### config.mk
export PLATFORM = ihp-sg13g2
export DESIGN_NAME = serial_cmp_ctrl
export DESIGN_NICKNAME = d
export VERILOG_FILES = /design/src/rtl/serial_cmp_ctrl.sv
export SDC_FILE = /design/constraint.sdc
export NUM_CORES = 1
export LEC_CHECK = 0
export BUFFER_PORTS_ARGS = -buffer_cell sg13g2_buf_4
export CELL_PAD_IN_SITES_DETAIL_PLACEMENT = 0
export CELL_PAD_IN_SITES_GLOBAL_PLACEMENT = 1
export CORE_MARGIN = 20
export CORE_UTILIZATION = 45
export DETAILED_ROUTE_END_ITERATION = 6
export PLACE_DENSITY = 0.85
export SYNTH_ARGS = -nofsm -noshare
export SYNTH_HDL_FRONTEND = slang
export SYNTH_SLANG_ARGS = --single-unit
### constraint.sdc
create_clock -name clk -period 2.9 [get_ports clk]
set_clock_uncertainty 0.15 [all_clocks]
set_input_delay 0.435 -clock clk [delete_from_list [all_inputs] [get_ports clk]]
set_output_delay 0.435 -clock clk [all_outputs]
set_load 0.05 [all_outputs]
### src/rtl/serial_cmp_ctrl.sv
// LSB-first serial magnitude comparator: streams one bit pair per clock through
// a single majority cell, reporting A>B (or A>=B with x_init=1) and A==B.
module serial_cmp_ctrl #(
  parameter int WIDTH = 8
) (
  input  logic                     clk,
  input  logic                     rst_n,
  input  logic                     start,
  input  logic                     abort,
  input  logic [WIDTH-1:0]         a_in,
  input  logic [WIDTH-1:0]         b_in,
  input  logic                     x_init,
  output logic                     busy,
  output logic                     done,
  output logic                     result,
  output logic                     eq,
  output logic [$clog2(WIDTH)-1:0] bit_idx
);

  localparam int            CW   = $clog2(WIDTH);
  localparam logic [CW-1:0] LAST = CW'(WIDTH - 1);

  typedef enum logic [1:0] {
    IDLE,
    RUN,
    DONE
  } state_t;

  state_t           state;
  logic [WIDTH-1:0] a_sh;
  logic [WIDTH-1:0] b_sh;
  logic             s;
  logic             e;
  logic [CW-1:0]    cnt;
  logic             s_next;
  logic             e_next;

  // One comparison cell: bit 0 of the shift registers is always the current pair.
  always_comb begin
    s_next = (a_sh[0] & ~b_sh[0]) | (a_sh[0] & s) | (~b_sh[0] & s);
    e_next = e & ~(a_sh[0] ^ b_sh[0]);
  end

  // cnt is cleared whenever RUN is left, so it doubles as bit_idx.
  assign bit_idx = cnt;

  // NOTE: all state below uses non-blocking assignments so every register
  // samples pre-edge values; blocking here would chain s_next into result.
  always_ff @(posedge clk or negedge rst_n) begin
    if (!rst_n) begin
      state  <= IDLE;
      a_sh   <= '0;
      b_sh   <= '0;
      s      <= 1'b0;
      e      <= 1'b1;
      cnt    <= '0;
      busy   <= 1'b0;
      done   <= 1'b0;
      result <= 1'b0;
      eq     <= 1'b0;
    end else begin
      done <= 1'b0;
      case (state)
        IDLE, DONE: begin
          if (start) begin
            a_sh  <= a_in;
            b_sh  <= b_in;
            s     <= x_init;
            e     <= 1'b1;
            cnt   <= '0;
            busy  <= 1'b1;
            state <= RUN;
          end else begin
            state <= IDLE;
          end
        end
        RUN: begin
          if (abort) begin
            // Cancel without touching result/eq; the partial state is dropped.
            cnt   <= '0;
            busy  <= 1'b0;
            state <= IDLE;
          end else begin
            a_sh <= a_sh >> 1;
            b_sh <= b_sh >> 1;
            s    <= s_next;
            e    <= e_next;
            if (cnt == LAST) begin
              result <= s_next;
              eq     <= e_next;
              done   <= 1'b1;
              busy   <= 1'b0;
              cnt    <= '0;
              state  <= DONE;
            end else begin
              cnt <= cnt + CW'(1);
            end
          end
        end
        default: state <= IDLE;
      endcase
    end
  end

endmodule

==> impl_summary.txt <==
----------------------------------------------------
[Status]
  Result of the run ... finished clean

[Route]
  Average wire per standard cell ... 27.2 µm
  Highest routed layer ... Metal3
  Metal2 routed wirelength after detailed routing ... 2290 µm
  Total length of routed Metal4 wires ... 0 µm
  Via Count ... 809
  Post-route DRC violation count ... 0
  Post-detailed-route count of antenna-violating nets ... 0
  Metal3 Routed Length ... 1500 µm
  Number of design-rule violations left by the first detailed-router iteration ... 37
  Total Wirelength ... 3790 µm
  Post-DR vias/cell ... 5.82
  First-pass detailed-route iteration total ... 4

[Yosys]
  List of most frequent post-synthesis cells ... sg13g2_dfrbpq_1, sg13g2_mux2_1, sg13g2_inv_1
  Top area cells in the synthesized netlist ... sg13g2_dfrbpq_1, sg13g2_mux2_1, sg13g2_mux2_2
  Synth area leader ... sg13g2_dfrbpq_1
  Area share of the largest cell type after synthesis ... 56.7%
  Top FF cell, synth ... sg13g2_dfrbpq_1
  Yosys warnings ... 1
  Total of flip-flops plus latches after synthesis ... 27
  Sequential area share after synthesis ... 56.7%
  Post-Syn Instances ... 103
  Post-synth design cell area ... 2330 µm²
  Post-synth net total ... 124
  Number of distinct standard cells referenced by the synthesized netlist ... 26
  Most frequent cell after synthesis ... sg13g2_dfrbpq_1
  Average size of a mapped cell ... 22.7 µm²

[STA]
  Least setup slack across all paths after layout ... 1.53 ns
  Slew HR ... 90.5%
  Final setup violation count ... 0
  Post-layout min period ... 1.37 ns
  Number of max-fanout violations in the final report ... 0
  Final hold slack ... 0.139 ns
  Number of hold violations in the final report ... 0
  Unrepaired setup endpoints after global routing ... no
  Period utilization ... 47.1%
  Total Negative Setup Slacks ... 0 ns
  Slew at the pin closest to its max-slew limit ... 0.239 ns
  Final count of pins violating max slew ... 0
  Peak clock frequency supported by timing ... 0.732 GHz

[Worst setup path]
  Category of the critical setup timing path ... reg -> reg
  CP Data Required Time ... 2.83 ns
  Reg2Reg Launch Point ... state[1]$_DFFE_PN0P_
  Data arrival time of the critical path ... 1.29 ns
  Slowest cell delay on critical path ... 0.25 ns
  Worst Setup End Kind ... register
  Register-to-Register Path Depth ... 5
  Slack of the worst reg-to-reg path ... 1.53 ns
  Slowest cell on crit path ... sg13g2_buf_1
  Critical path fanouts, max ... 8
  Critical Path Start Type ... register
  Worst-path cell chain ... nand2b_1 > buf_1 > buf_1 > mux2_1 > mux2_1
  Crit Reg-Reg Endpoint ... b_sh[4]$_DFFE_PN0P_

[Power]
  Power per unit of standard cell area ... 381 nW/µm²
  Peak supply drop ... 2420 µV
  Sw Pwr ... 216 µW
  Total power after layout ... 1.06 mW
  Switching part of the total power ... 20.3%
  Sequential Power Share ... 65.7%
  Internal cell power ... 849 µW
  Clock group share of total power ... 13.2%
  Proportion of power drawn by combinational gates ... 21.0%
  Leakage power total ... 146 nW

[Placed design]
  Placed instance count ... 133
  RD Place Congestion ... 0.499
  HPWL after detailed placement ... 3080 µm
  Count of port buffers added during placement ... 27
  Minimum setup slack after placement ... 1.39 ns

[Layout]
  Area Overhead vs Synth ... 19.8%
  Antenna fix cells ... 0
  Fraction of final layout cells with drive strength greater than 1 ... 30.2%
  Number of nets in the finished design ... 161
  Number of cells in the finished layout apart from fillers ... 139

[Floorplanning]
  Core region area ... 4870 µm²
  # IOs ... 28
  Tap cell count ... 0
  Width of the die ... 112 µm
  Floorplan row count ... 18
  Initial Utilization ... 47.9%
  Die height ... 112 µm
  Area enclosed by the die boundary ... 12500 µm²

[GRT]
  Wire length of the first global-routing pass ... 6010 µm
  Via count of the first global-routing pass ... 926
  Maximum number of pins on one net before global-route repair ... 9
  GRT Overall Usage ... 4.50%
  Global route total overflow ... 0
  Number of antenna violations at the first check in global routing ... 0

[Min path]
  Worst Hold Path Cells ... 2
  Hold Path Class ... reg -> reg
  Endpoint of the worst hold path ... e$_DFFE_PN1P_
  Worst hold start ... e$_DFFE_PN1P_

[Flow run]
  Max-Cap Viols ... 0

[Clocking]
  Number of gates given a new drive strength after cts ... 0
  Root buf cell ... sg13g2_buf_4
  Level count of the clock H-tree ... 2
  CTS sink count ... 27
  Post-CTS setup repair buffer count ... 0
  Deepest clock path buffer count ... 2
  Insertion delay of the later-clocked pin in the worst-skew pair ... 0.19 ns
  Cts bufs inserted ... 5
  Clock transition at the registers of the reported paths ... 0.05 ns
  Clock tree from TritonCTS ... done
  Number of hold-repair buffers added at the cts stage ... 0

----------------------------------------------------
cell usage in the layout, fill, tap and decap left out, drive strengths merged:
cell    synthesis  routed
and2            2       2
a21oi           5       5
nor2            5       5
o21ai           5       5
mux2           30      30
nor2b           2       2
nand2b          3       3
nor3            1       1
inv             6       7
and3            1       1
nand2           4       4
dfrbpq         27      27
a22oi           2       2
xor2            2       2
xnor2           1       1
a21o            1       1
buf             3      38
nand3b          1       1
nand3           2       2
critical path: cells and delay by family, from the launching register on:
| family | cells | cell delay (ns) |
|---|---|---|
| DFF | 1 | 0.20 |
| and+or+nand+nor | 1 | 0.10 |
| buffers and inverters | 2 | 0.48 |
| muxes | 2 | 0.33 |
flip-flops by register name, summed over array words and instances (netlist names):
register	flops
done	1
eq	1
s	1
e	1
b_sh	8
result	1
state	2
a_sh	8
bit_idx	3
busy	1
stage by stage:
stage	util (%)	instance area [µm²]
after floorplan	-	2330
after global placement	55.8	2720
after detailed placement	55.8	2720
after CTS	57.4	2790
after global routing	57.4	2790
final	57.4	2790
logic make-up (layout without fill, tap and decap cells):
kind of cell	after synthesis	after routing	share of synthesized area (%)
mux	30	30	23.6
compound gates	13	13	5.36
flops	27	27	56.7
xor+xnor	3	3	1.87
buf+inv	9	45	3.65
simple gates	21	21	8.79
how the worst max path moves through the flow:
| stage | start | end | slack [ns] |
|---|---|---|---|
| after floorplan | abort | b_sh[0]$_DFFE_PN0P_ | 1.74 |
| after global placement | abort | a_sh[3]$_DFFE_PN0P_ | 1.43 |
| after detailed placement | abort | a_sh[4]$_DFFE_PN0P_ | 1.39 |
| after CTS | state[1]$_DFFE_PN0P_ | b_sh[3]$_DFFE_PN0P_ | 1.52 |
| after global routing | state[1]$_DFFE_PN0P_ | b_sh[3]$_DFFE_PN0P_ | 1.43 |
| final | state[1]$_DFFE_PN0P_ | b_sh[4]$_DFFE_PN0P_ | 1.53 |
metal layers:
layer	global-route usage, %	vias to the layer above
Metal5	0	-
Metal4	0	0
Metal3	6.05	0
Metal2	12.9	357
Metal1	-	452
power groups by stage:
| stage | sequential (mW) | clock, mW | combinational [mW] |
|---|---|---|---|
| floorplan | 0.707 | 0 | 0.160 |
| global placement | 0.705 | 0 | 0.216 |
| detailed placement | 0.708 | 0 | 0.226 |
| CTS | 0.702 | 0.145 | 0.226 |
| global route | 0.711 | 0.158 | 0.242 |
| finish | 0.700 | 0.141 | 0.224 |
cell type report:
class / count / area (µm²)
clock inverter: 1 / 5.44
timing repair buffer: 33 / 435
inverter: 6 / 32.7
clock buffer: 5 / 72.6
fill: 265 / 2070
sequential: 27 / 1320
multi-input combinational: 67 / 925
No activity file was read; power rests on OpenSTA's default activity.
